File: src/rtl/alu_operand_pkg.sv
// Shared constants for the ALU operand-select stage: source indices,
// the hard-wired zero register and the bypass tag encoding.
package alu_operand_pkg;

   localparam int SRC_REG   = 0;
   localparam int SRC_SHIFT = 1;
   localparam int SRC_IMM   = 2;
   localparam int SRC_PC    = 3;

   localparam int ZERO_REG  = 0;

   typedef enum logic [1:0] {
      FWD_NONE = 2'b00,
      FWD_EX   = 2'b01,
      FWD_MEM  = 2'b10
   } fwd_tag_e;

endpackage

File: src/rtl/alu_fwd_unit.sv
// Combinational EX/MEM bypass compare and load-use hazard detect for the
// register source. Bypass logic exists only when ALU_OPERAND_FWD_EN is defined.
module alu_fwd_unit
   import alu_operand_pkg::*;
#(
   parameter int DATA_W     = 32,
   parameter int REG_ADDR_W = 5
) (
   input  logic                  src_is_reg,
   input  logic [REG_ADDR_W-1:0] rs_addr,
   input  logic [DATA_W-1:0]     reg_data,
   input  logic                  ex_wr_en,
   input  logic [REG_ADDR_W-1:0] ex_wr_addr,
   input  logic [DATA_W-1:0]     ex_wr_data,
   input  logic                  ex_is_load,
   input  logic                  mem_wr_en,
   input  logic [REG_ADDR_W-1:0] mem_wr_addr,
   input  logic [DATA_W-1:0]     mem_wr_data,
   output logic [DATA_W-1:0]     fwd_data,
   output fwd_tag_e              fwd_tag,
   output logic                  hazard
);

`ifdef ALU_OPERAND_FWD_EN
   logic bypass_ok;
   logic ex_hit;
   logic mem_hit;

   // r0 is hard-wired zero, so a pending write to it must never be bypassed.
   assign bypass_ok = src_is_reg && (rs_addr != REG_ADDR_W'(ZERO_REG));
   assign ex_hit    = bypass_ok && ex_wr_en  && (ex_wr_addr  == rs_addr);
   assign mem_hit   = bypass_ok && mem_wr_en && (mem_wr_addr == rs_addr);

   // NOTE: every output gets a default first so no path can infer a latch.
   always_comb begin
      fwd_data = reg_data;
      fwd_tag  = FWD_NONE;
      if (ex_hit) begin
         fwd_data = ex_wr_data;
         fwd_tag  = FWD_EX;
      end else if (mem_hit) begin
         fwd_data = mem_wr_data;
         fwd_tag  = FWD_MEM;
      end
   end

   // A load in EX has no data yet; an older MEM match is stale, so stall anyway.
   assign hazard = ex_hit && ex_is_load;
`else
   logic unused_fwd;

   assign fwd_data   = reg_data;
   assign fwd_tag    = FWD_NONE;
   assign hazard     = 1'b0;
   assign unused_fwd = ^{src_is_reg, rs_addr, ex_wr_en, ex_wr_addr, ex_wr_data,
                         ex_is_load, mem_wr_en, mem_wr_addr, mem_wr_data};
`endif

endmodule

File: src/rtl/alu_operand_stage.sv
// Registered operand-select stage for one ALU input: source mux, optional
// EX/MEM bypass (ALU_OPERAND_FWD_EN), one-deep valid/ready register, stall counter.
module alu_operand_stage
   import alu_operand_pkg::*;
#(
   parameter int DATA_W     = 32,
   parameter int NUM_SRC    = 4,
   parameter int REG_ADDR_W = 5,
   parameter int SEL_W      = $clog2(NUM_SRC)
) (
   input  logic                      clk_i,
   input  logic                      rst_i,
   input  logic                      in_valid_i,
   output logic                      in_ready_o,
   input  logic [NUM_SRC*DATA_W-1:0] src_data_i,
   input  logic [SEL_W-1:0]          src_sel_i,
   input  logic [REG_ADDR_W-1:0]     rs_addr_i,
   input  logic                      ex_wr_en_i,
   input  logic [REG_ADDR_W-1:0]     ex_wr_addr_i,
   input  logic [DATA_W-1:0]         ex_wr_data_i,
   input  logic                      ex_is_load_i,
   input  logic                      mem_wr_en_i,
   input  logic [REG_ADDR_W-1:0]     mem_wr_addr_i,
   input  logic [DATA_W-1:0]         mem_wr_data_i,
   output logic                      out_valid_o,
   input  logic                      out_ready_i,
   output logic [DATA_W-1:0]         data_o,
   output logic [1:0]                fwd_o,
   output logic [15:0]               stall_cnt_o
);

   logic              src_is_reg;
   logic [DATA_W-1:0] sel_data;
   logic [DATA_W-1:0] fwd_data;
   fwd_tag_e          fwd_tag;
   logic              hazard;
   logic [DATA_W-1:0] next_data;
   logic [1:0]        next_tag;
   logic              accept;

   assign src_is_reg = (src_sel_i == SEL_W'(SRC_REG));

   // Out-of-range selects fall through to the zero default.
   always_comb begin
      sel_data = '0;
      for (int k = 0; k < NUM_SRC; k++) begin
         if (src_sel_i == SEL_W'(k)) sel_data = src_data_i[k*DATA_W +: DATA_W];
      end
   end

   alu_fwd_unit #(
      .DATA_W     (DATA_W),
      .REG_ADDR_W (REG_ADDR_W)
   ) u_fwd (
      .src_is_reg  (src_is_reg),
      .rs_addr     (rs_addr_i),
      .reg_data    (src_data_i[DATA_W-1:0]),
      .ex_wr_en    (ex_wr_en_i),
      .ex_wr_addr  (ex_wr_addr_i),
      .ex_wr_data  (ex_wr_data_i),
      .ex_is_load  (ex_is_load_i),
      .mem_wr_en   (mem_wr_en_i),
      .mem_wr_addr (mem_wr_addr_i),
      .mem_wr_data (mem_wr_data_i),
      .fwd_data    (fwd_data),
      .fwd_tag     (fwd_tag),
      .hazard      (hazard)
   );

   assign next_data  = src_is_reg ? fwd_data : sel_data;
   assign next_tag   = src_is_reg ? fwd_tag  : FWD_NONE;

   assign in_ready_o = (!out_valid_o || out_ready_i) && !hazard;
   assign accept     = in_valid_i && in_ready_o;

   // NOTE: reset is synchronous and checked first, so it wins over a same-cycle accept.
   always_ff @(posedge clk_i) begin
      if (rst_i) begin
         out_valid_o <= 1'b0;
         data_o      <= '0;
         fwd_o       <= FWD_NONE;
      end else if (accept) begin
         out_valid_o <= 1'b1;
         data_o      <= next_data;
         fwd_o       <= next_tag;
      end else if (out_ready_i) begin
         out_valid_o <= 1'b0;
      end
   end

`ifdef ALU_OPERAND_FWD_EN
   always_ff @(posedge clk_i) begin
      if (rst_i) begin
         stall_cnt_o <= '0;
      end else if (in_valid_i && hazard && (stall_cnt_o != 16'hFFFF)) begin
         stall_cnt_o <= stall_cnt_o + 16'd1;
      end
   end
`else
   assign stall_cnt_o = '0;
`endif

endmodule

File: config.mk
export PLATFORM = asap7
export DESIGN_NAME = alu_operand_stage
export DESIGN_NICKNAME = d
export VERILOG_FILES = /design/src/rtl/alu_operand_pkg.sv /design/src/rtl/alu_fwd_unit.sv /design/src/rtl/alu_operand_stage.sv
export SDC_FILE = /design/constraint.sdc
export NUM_CORES = 1
export LEC_CHECK = 0
export BUFFER_PORTS_ARGS = -buffer_cell BUFx2_ASAP7_75t_R
export CAP_MARGIN = 20
export CORE_UTILIZATION = 31
export CORNER = TC
export DETAILED_ROUTE_END_ITERATION = 10
export HOLD_SLACK_MARGIN = 10.0
export PLACE_DENSITY = 0.75
export SETUP_SLACK_MARGIN = 40.0
export SKIP_CTS_REPAIR_TIMING = 1
export SLEW_MARGIN = 10
export SYNTH_ARGS = -nofsm -noshare
export SYNTH_HDL_FRONTEND = slang
export SYNTH_SLANG_ARGS = --single-unit
File: constraint.sdc
# times in ps, capacitances in fF
create_clock -name clk_i -period 270 [get_ports clk_i]
set_input_delay 13.5 -clock clk_i [delete_from_list [all_inputs] [get_ports clk_i]]
set_output_delay 13.5 -clock clk_i [all_outputs]
set_load 1 [all_outputs]
==> run_results.csv, run 1 <==
group,metric,value,unit
timing,slew_violations,0,
floorplanning,die_x,13.5,um
yosys,synth_cells,401,
timing,period_minus_slack,223,ps
timing,rsz0062_at_grt,"no",
placed_design,dp_slack,49.2,ps
power_and_ir_drop,p_leak,44.5,nW
setup_path,start_kind,"flip-flop",
setup_path,cp.arrival,267,ps
floorplanning,start_util,31.5,%
global_routing,grt_use_total,6.83,%
yosys,avgSynthCellArea,0.102,um^2
detailed_routing,first_iter_violations,45,
power_and_ir_drop,power_density,7440,nW/um^2
floorplanning,design.core.area,129,um^2
placed_design,dp_cells,629,
detailed_routing,wl_per_cell,1.58,um
layout,utilization,43.1,%
power_and_ir_drop,vdd_ir_drop_max,2.25,mV
yosys,synth_seq_cells,33,
yosys,synthTopCellsByArea,"DFFHQNx1 (24%), OA211x2 (14%), NAND2x1 (12%)",
layout,drive_gt1_share,47.8,%
global_routing,grt_max_degree,53,
setup_path,crit_type,"flip-flop to flip-flop",
layout,antenna_cells,0,
timing,worst_slack,47.3,ps
global_routing,grt_pass1_vias,3715,
job,drv_cap,0,
clock_network,htreeDepth,2,
yosys,synth_top_cell_by_area,"DFFHQNx1",
setup_path,cp_slowest_stage_delay,62,ps
detailed_routing,ant_nets,0,
clock_network,clkSinkCount,33,
detailed_routing,vias_per_cell,5.70,
setup_path,r2r-start,"out_valid_o",
timing,timing.fmax,4490,MHz
outcome,status,"finished, final reports clean",
layout,layout_common_cells,"BUFx2 (200), INVx1 (99), NAND2x1 (55)",
timing,hold_ws,9.90,ps
setup_path,critPathCaptureType,"flip-flop",
detailed_routing,dr.pass1.iters,2,
setup_path,cp-startpoint,"out_valid_o",
layout,final_area,55.7,um^2
timing,fin_tns_setup,0,ps
clock_network,tritoncts,"done",
placed_design,placed_area,52.7,um^2
layout,layout_commonest_cell,"BUFx2",
placed_design,dp_hpwl,829,um
setup_path,cp.required,314,ps
setup_path,cp_cell_sequence,"OR2x2 -> AND2x4 -> OR3x1 -> OAI21x1 -> BUFx2",
global_routing,grt_pass1_wl,1580,um
yosys,yosys.area.top_type_share,23.6,%
layout,final_cells,668,
detailed_routing,vias,3807,
timing,worst_slew_pin_slew,113,ps
placed_design,numPortBuffers,167,
hold_path,min_path_type,"primary input to flip-flop",
timing,hold_viol,0,
yosys,yosysSeqAreaShare,23.6,%
clock_network,cts_root_buffer,"BUFx4",
power_and_ir_drop,total_power,414,uW
clock_network,cts_max_path_buffers,2,
floorplanning,die_h,13.5,um
yosys,ys_types,20,
clock_network,clk_pin_slew,20,ps
yosys,yosys_warnings,1,
timing,finClkSkew,3.13,ps
detailed_routing,drt_wl_total,1050,um
layout,syn_to_final_growth,36.6,%
setup_path,path_max_fanout,32,
global_routing,grt_remaining_overflow,0,
clock_network,cts_buffers,5,
timing,slew_headroom,64.8,%
clock_network,clk-insertion-delay-late,55,ps
floorplanning,io_pins,268,
detailed_routing,drc_errors,0,
floorplanning,die-area,181,um^2
timing,setup_viol,0,
floorplanning,fp-row-count,42,
setup_path,cp_slowest_cell,"DFFHQNx1",
yosys,synth_area,40.8,um^2
hold_path,hp-start,"src_data_i[35]",
layout,fin_nets,799,
timing,fin_crit_sh,82.5,%
placed_design,gp_congestion,0.552,
==> cell usage after synthesis (all sizes together) <==
| cell type | count |
|---|---|
| OA21 | 8 |
| NOR2 | 14 |
| NAND2 | 60 |
| BUF | 47 |
| AOI21 | 1 |
| OAI21 | 15 |
| OA211 | 50 |
| OR2 | 2 |
| INV | 99 |
| OR3 | 34 |
| TIELO | 1 |
| AO21 | 28 |
| AND2 | 1 |
| DFFHQN | 33 |
| AOI211 | 8 |
==> registers in the layout (all words and copies together), names as in the netlist <==
register     flops
data_o          32
out_valid_o      1
==> logic make-up (layout without fill, tap and decap cells) <==
| logic type | Yosys count | in the layout | share of synthesized area, % |
|---|---|---|---|
| buf+inv | 146 | 312 | 21.0 |
| simple gates | 111 | 111 | 24.9 |
| compound gates | 110 | 110 | 30.3 |
| flops | 33 | 33 | 23.6 |
| other cells | 1 | 18 | 0.107 |
==> where the power goes <==
| part | internal (mW) | switching [mW] |
|---|---|---|
| Clock | 0.0443 | 0.0468 |
| Sequential | 0.160 | 0.00682 |
| Combinational | 0.0867 | 0.0698 |
| Total | 0.290 | 0.123 |
==> layout make-up <==
cell class                      instances  area, um^2
Fill cell                             685        73.5
Clock buffer                            8       0.729
Multi-Input combinational cell        221        22.5
Sequential cell                        33        9.62
Inverter                               99        4.33
Tap cell                               84        2.45
Tie cell                               18       0.787
Timing Repair Buffer                  205        15.2
==> worst max-delay path: cells and delay by family (launching register included) <==
family | cells | cell delay, ps
and+or+nand+nor | 3 | 111
DFF | 1 | 62
buffers and inverters | 1 | 21
AOI/OAI and AO/OA | 1 | 9
==> worst paths after layout <==
| check | cells after the start | to | slack, ps |
|---|---|---|---|
| setup reg to reg | 5 | data_o[20] | 47 |
| hold reg to reg | 1 | data_o[4] | 58 |
| hold / removal | 5 | data_o[3] | 10 |
| setup / recovery | 5 | data_o[20] | 47 |
==> layer usage <==
| metal | share of wire, % | routed length [um] | track usage, % | vias up |
|---|---|---|---|---|
| M7 | 0 | 0 | 0 | - |
| M6 | 0 | 0 | 0 | 0 |
| M5 | 8.7 | 92 | 3.86 | 0 |
| M4 | 14 | 143 | 4.61 | 99 |
| M3 | 43 | 454 | 12.4 | 250 |
| M2 | 34 | 362 | 13.0 | 1855 |
| M1 | - | - | - | 1603 |
Power figures use the tool's default switching activity.
==> inputs of run 2 (changes only) <==
Settings changed: ABC_AREA from default to 1.
Clock period 270 ps to 195 ps, I/O delays scaled along.
==> run 2 against run 1 <==
Against the previous run: the run now ends with negative hold slack unresolved; first-iteration DRC count rose by 73%; sequential power grew 36%; global-route usage up 0.44 points; design area grew 33%; cell count increased by 24%; synthesized cell count increased by 4.0%; utilization up 6.7 points; critical path depth decreased by 1; sequential share of layout area is 4.3 points lower; critical endpoint is now data_o[3]; largest cell class unchanged.
==> run_results.csv, run 2 <==
group,metric,value,unit
outcome,status,"finished, violations left",
clock_network,clkSinkCount,33,
global_routing,grt_pass1_wl,1890,um
layout,largest-register,"data_o",
yosys,synthTopCellsByArea,"DFFHQNx1 (20%), NAND3x1 (18%), NAND2x1 (9.3%)",
layout,largest_register_ffs,32,
timing,hold_viol,5,
timing,worst_slew_pin_slew,118,ps
clock_network,clk_pin_slew,21,ps
outcome,failed_checks,"negative hold slack",
detailed_routing,dr.pass1.iters,4,
layout,fillers,760,
setup_path,crit_type,"flip-flop to flip-flop",
layout,multiInputGateArea,29.5,um^2
hold_path,min_path_type,"primary input to flip-flop",
clock_network,tritoncts,"done",
timing,slew_violations,0,
yosys,yosysSeqAreaShare,20.4,%
layout,ff_latch_area,9.62,um^2
detailed_routing,m4WireLength,140,um
layout,layout_commonest_cell,"BUFx2",
floorplanning,die-area,205,um^2
power_and_ir_drop,p_leak,61.8,nW
timing,fin_tns_setup,0,ps
yosys,synthTopCellsByCount,"INVx1 (67), NAND3x1 (52), NAND2x1 (50)",
layout,final_area,74.2,um^2
yosys,ys_types,20,
setup_path,cp_slowest_stage_delay,55,ps
timing,slew_headroom,63.0,%
detailed_routing,dr_wl_m3,673,um
placed_design,numPortBuffers,167,
setup_path,cp_slowest_cell,"DFFHQNx1",
power_and_ir_drop,vdd_ir_drop_max,2.46,mV
yosys,synth_area,47.1,um^2
global_routing,grt_pass1_vias,3871,
clock_network,htreeDepth,2,
placed_design,dp_cells,659,
floorplanning,die_x,14.3,um
setup_path,cp.required,239,ps
power_and_ir_drop,power_density,9310,nW/um^2
clock_network,cts_buffers,5,
setup_path,crit_family,"compound AO/OA/AOI/OAI gates",
timing,rsz0062_at_grt,"yes",
layout,reg_top3,"data_o (32), out_valid_o (1)",
detailed_routing,drt_wl_total,1430,um
placed_design,placed_area,60.6,um^2
setup_path,critPathCaptureType,"flip-flop",
yosys,yosys_warnings,1,
floorplanning,start_util,31.6,%
clock_network,clk-insertion-delay-late,55,ps
layout,fin_nets,955,
yosys,synth_cells,417,
detailed_routing,vias,4684,
timing,finClkSkew,2.69,ps
setup_path,cpMostUsedCell,"OA21x2",
layout,syn_to_final_growth,57.5,%
setup_path,start_kind,"flip-flop",
detailed_routing,wl_m2,490,um
clock_network,cts_max_path_buffers,2,
detailed_routing,vias_per_cell,5.65,
layout,drive_gt1_share,55.6,%
yosys,async_reset_ff_share,0,%
floorplanning,design.core.area,149,um^2
timing,hold_ws,-6.80,ps
job,drv_cap,0,
floorplanning,fp-row-count,45,
setup_path,cp.arrival,226,ps
yosys,yosys.area.top_type_share,20.4,%
timing,setup_viol,0,
global_routing,grt_use_total,7.26,%
timing,timing.fmax,5500,MHz
global_routing,grt_max_degree,54,
detailed_routing,first_iter_violations,78,
detailed_routing,wl_per_cell,1.72,um
floorplanning,die_h,14.3,um
detailed_routing,ant_nets,0,
layout,final_cells,829,
layout,antenna_cells,0,
layout,layout_common_cells,"BUFx2 (276), BUFx3 (62), INVx1 (56)",
floorplanning,io_pins,268,
timing,fin_crit_sh,93.2,%
placed_design,dp_slack,-13.0,ps
yosys,avgSynthCellArea,0.113,um^2
detailed_routing,drc_errors,0,
yosys,synth_top_flop_cell,"DFFHQNx1",
layout,utilization,49.8,%
yosys,synth_seq_cells,33,
timing,period_minus_slack,182,ps
setup_path,cp_cell_sequence,"OA21x2 -> BUFx6f -> OA21x2 -> AOI21x1",
placed_design,dp_hpwl,992,um
setup_path,cp_num_buf_inv,1,
global_routing,grt_remaining_overflow,0,
timing,worst_slack,13.2,ps
placed_design,gp_congestion,0.552,
yosys,synth_top_cell_by_area,"DFFHQNx1",
yosys,synth.most_common_cell,"INVx1",
clock_network,cts_root_buffer,"BUFx4",
setup_path,path_max_fanout,25,
run 2: cell count changes in the layout (fill, tap and decap cells not counted), sizes merged, moves of 20 or more:
cell / change
AND3: +24
AO21: -28
AOI21: +31
BUF: +142
INV: -30
NAND3: +52
NOR2: +20
OA21: +25
OA211: -50
OR3: -34
run 2: layer usage:
metal | GRT usage, % | vias to the layer above | share of wire, %
M2 | 15.3 | 2333 | 34
M4 | 3.46 | 114 | 9.8
M6 | 0 | 0 | 0
M7 | 0 | - | 0
M5 | 4.74 | 0 | 8.6
M3 | 12.5 | 309 | 47
M1 | - | 1928 | -
run 2: cells by family (layout without fill, tap and decap cells):
family / count (synthesis) / in the layout / share of synthesized area [%]
flops: 33 / 33 / 20.4
simple gates: 167 / 167 / 39.4
other cells: 1 / 18 / 0.0929
buf+inv: 119 / 424 / 17.0
compound gates: 97 / 97 / 23.0
run 2: report_power, final:
group          internal, mW  total [mW]  switching, mW
registers             0.220       0.225        0.00555
logic                 0.179       0.335          0.157
clock network        0.0608       0.130         0.0691
run 2: layout make-up:
class | instances | share of cell area (%)
tap | 90 | 3.54
clock buffer | 7 | 0.944
timing repair buffer | 348 | 37.4
inverter | 69 | 4.38
multi-input combinational | 264 | 39.7
sequential | 33 | 13.0
tie | 18 | 1.06
run 2: path summary, 6_finish.rpt:
path	startpoint	to	slack, ps	cells past startpoint
worst max-delay path	out_valid_o	data_o[3]	13	4
worst max register to register	out_valid_o	data_o[3]	13	4
worst min-delay path	src_data_i[124]	data_o[28]	-7	4
worst min register to register	data_o[18]	data_o[18]	68	3
run 2: worst reg2reg max path, stage by stage, from the launching register on:
cell,delay (ps)
DFFHQNx1,55
OA21x2,35
BUFx6f,31
OA21x2,39
AOI21x1,11
run 2: metrics by stage:
step / total power, mW / hold slack [ps]
finish: 0.690 / -6.80
global route: 0.719 / -6.51
detailed placement: 0.489 / 39.4
floorplan: 0.416 / 20.5
CTS: 0.616 / -22.6
global placement: 0.488 / 38.9
==> inputs of run 3 (changes only) <==
Settings changed: PLACE_DENSITY 0.75 to 0.72, REMOVE_ABC_BUFFERS from default to 1.
Clock period 195 ps to 170 ps, I/O delays scaled along.
==> run 3 against run 2 <==
Against the previous run: the flow finishes with violations (negative hold slack, negative setup slack); die area is the same; critical path depth increased by 1; worst hold slack worse by 0.88 ps; non-clock buffer count is 15 higher; first-iteration DRC count shrank 17%; register-to-register slack worse by 27 ps; power rose by 23%; clock skew rose by 0.43 ps; setup slack lost 27 ps; combinational power is 21% higher; largest cell class is now non-clock buffers.
==> run_results.csv, run 3 (synthesis results as in run 2) <==
group,metric,value,unit
timing,fin_crit_sh,108,%
detailed_routing,vias_per_cell,5.71,
setup_path,crit_type,"flip-flop to flip-flop",
global_routing,use_m2,13.9,%
layout,layout_commonest_cell,"BUFx2",
detailed_routing,dr.pass1.iters,3,
layout,fillers,668,
detailed_routing,drc_errors,0,
clock_network,clk-insertion-delay-late,55,ps
placed_design,numPortBuffers,167,
clock_network,clk_pin_slew,23,ps
global_routing,grt_use_total,7.10,%
timing,timing.fmax,5450,MHz
job,drv_cap,0,
floorplanning,io_pins,268,
floorplanning,design.core.area,149,um^2
outcome,status,"finished, violations left",
timing,slew_headroom,69.8,%
clock_network,clkSinkCount,33,
timing,setup_viol,34,
detailed_routing,first_iter_violations,65,
layout,final_cells,845,
timing,worst_slack,-13.6,ps
clock_network,tritoncts,"done",
power_and_ir_drop,p_sw,276,uW
placed_design,dp_cells,664,
layout,utilization,51.5,%
timing,slew_violations,0,
layout,antenna_cells,0,
hold_path,min_path_type,"primary input to flip-flop",
clock_network,htreeDepth,2,
global_routing,top_usage_layer,"M2",
power_and_ir_drop,p_leak,65.4,nW
floorplanning,start_util,31.6,%
placed_design,gp_congestion,0.552,
power_and_ir_drop,clkPwrFrac,21.7,%
global_routing,grt_pass1_wl,1880,um
clock_network,cts_max_path_buffers,2,
placed_design,dp_hpwl,1020,um
layout,fin_nets,970,
layout,layout_common_cells,"BUFx2 (274), BUFx3 (70), NAND3x1 (52)",
setup_path,cp.required,213,ps
layout,largest_register_ffs,32,
power_and_ir_drop,power_density,11000,nW/um^2
clock_network,cts_buffers,5,
detailed_routing,vias,4822,
layout,syn_to_final_growth,62.8,%
floorplanning,fp-row-count,45,
setup_path,cp.arrival,226,ps
detailed_routing,drt_wl_total,1480,um
timing,rsz0062_at_grt,"yes",
global_routing,grtUsagem4,4.93,%
global_routing,grt_remaining_overflow,0,
timing,finClkSkew,3.12,ps
setup_path,critPathCaptureType,"flip-flop",
power_and_ir_drop,switching_share,32.7,%
detailed_routing,wl_per_cell,1.75,um
timing,period_minus_slack,184,ps
layout,drive_gt1_share,57.2,%
timing,hold_viol,12,
floorplanning,die_h,14.3,um
global_routing,grt_pass1_vias,3966,
setup_path,cp_slowest_cell,"DFFHQNx1",
power_and_ir_drop,seqPwrFrac,30.6,%
global_routing,grt_max_degree,35,
floorplanning,die-area,205,um^2
layout,reg_top3,"data_o (32), out_valid_o (1)",
setup_path,path_max_fanout,9,
placed_design,dp_slack,-14.1,ps
setup_path,start_kind,"flip-flop",
clock_network,cts_root_buffer,"BUFx4",
outcome,failed_checks,"negative hold slack, negative setup slack",
setup_path,cp_slowest_stage_delay,56,ps
timing,hold_ws,-7.69,ps
floorplanning,die_x,14.3,um
timing,worst_slew_pin_slew,96.7,ps
setup_path,cp_cell_sequence,"OA21x2 -> BUFx12f -> BUFx12f -> OA21x2 -> AOI21x1",
power_and_ir_drop,vdd_ir_drop_max,3.95,mV
power_and_ir_drop,p_int,569,uW
detailed_routing,ant_nets,0,
layout,largest-register,"data_o",
global_routing,use_m3,13.6,%
power_and_ir_drop,combPwrFrac,47.7,%
-- run 3: cell types whose count changed in the layout (fill, tap and decap cells not counted) --
cell     change
BUFx3        +8
BUFx12f      +6
INVx1        -5
INVx2        +5
BUFx6f       +3
BUFx2        -2
BUFx10       +1
BUFx24       -1
BUFx4f       +1
-- run 3: per-layer routing --
metal  vias up  share of wire (%)  routed length, um
M1        1959                  -                  -
M2        2447                 33                494
M3         335                 49                721
M4          79                 13                194
M5           2                4.8                 71
M6           0                  0                  0
M7           -                  0                  0
-- run 3: final timing paths --
kind                        from         end  slack [ps]  depth (start not counted)
setup / recovery     out_valid_o   data_o[2]         -14                          5
hold / removal    src_data_i[28]  data_o[28]          -8                          5
setup reg to reg     out_valid_o   data_o[2]         -14                          5
hold reg to reg        data_o[1]   data_o[1]          67                          3
-- run 3: power by group through the flow --
stage	Combinational (mW)	Sequential (mW)	Clock, mW
global route	0.423	0.259	0.193
finish	0.404	0.259	0.183
detailed placement	0.296	0.266	0
global placement	0.292	0.266	0
floorplan	0.166	0.266	0
CTS	0.297	0.257	0.187
-- run 3: layout make-up --
cell class              instances  area (um^2)  area share (%)
clock buffers                   8        0.948            1.24
inverters                      69         3.32            4.33
multi-input cells             264         29.5            38.4
flip-flops and latches         33         9.62            12.5
well taps                      90         2.62            3.42
tie cells                      18        0.787            1.03
repair buffers                363         29.9            39.0
-- run 3: worst max-delay path, delay by kind of cell, from the launching register on --
kind | cells | cell delay, ps
compound gates | 3 | 64
flops | 1 | 56
buf+inv | 2 | 45
-- run 3: per-stage QoR --
| stage | total power [mW] | setup TNS, ps | instance area (um^2) | hold WS [ps] |
|---|---|---|---|---|
| 2_1_floorplan | 0.431 | -2730 | 42.9 | 19.7 |
| 3_3_place_gp | 0.558 | -242 | 60.8 | 38.3 |
| 3_5_place_dp | 0.562 | -328 | 60.8 | 39.0 |
| 4_1_cts | 0.740 | -202 | 61.7 | -23.1 |
| 5_1_grt | 0.876 | -528 | 76.7 | -8.11 |
| 6_report | 0.846 | -374 | 76.7 | -7.69 |
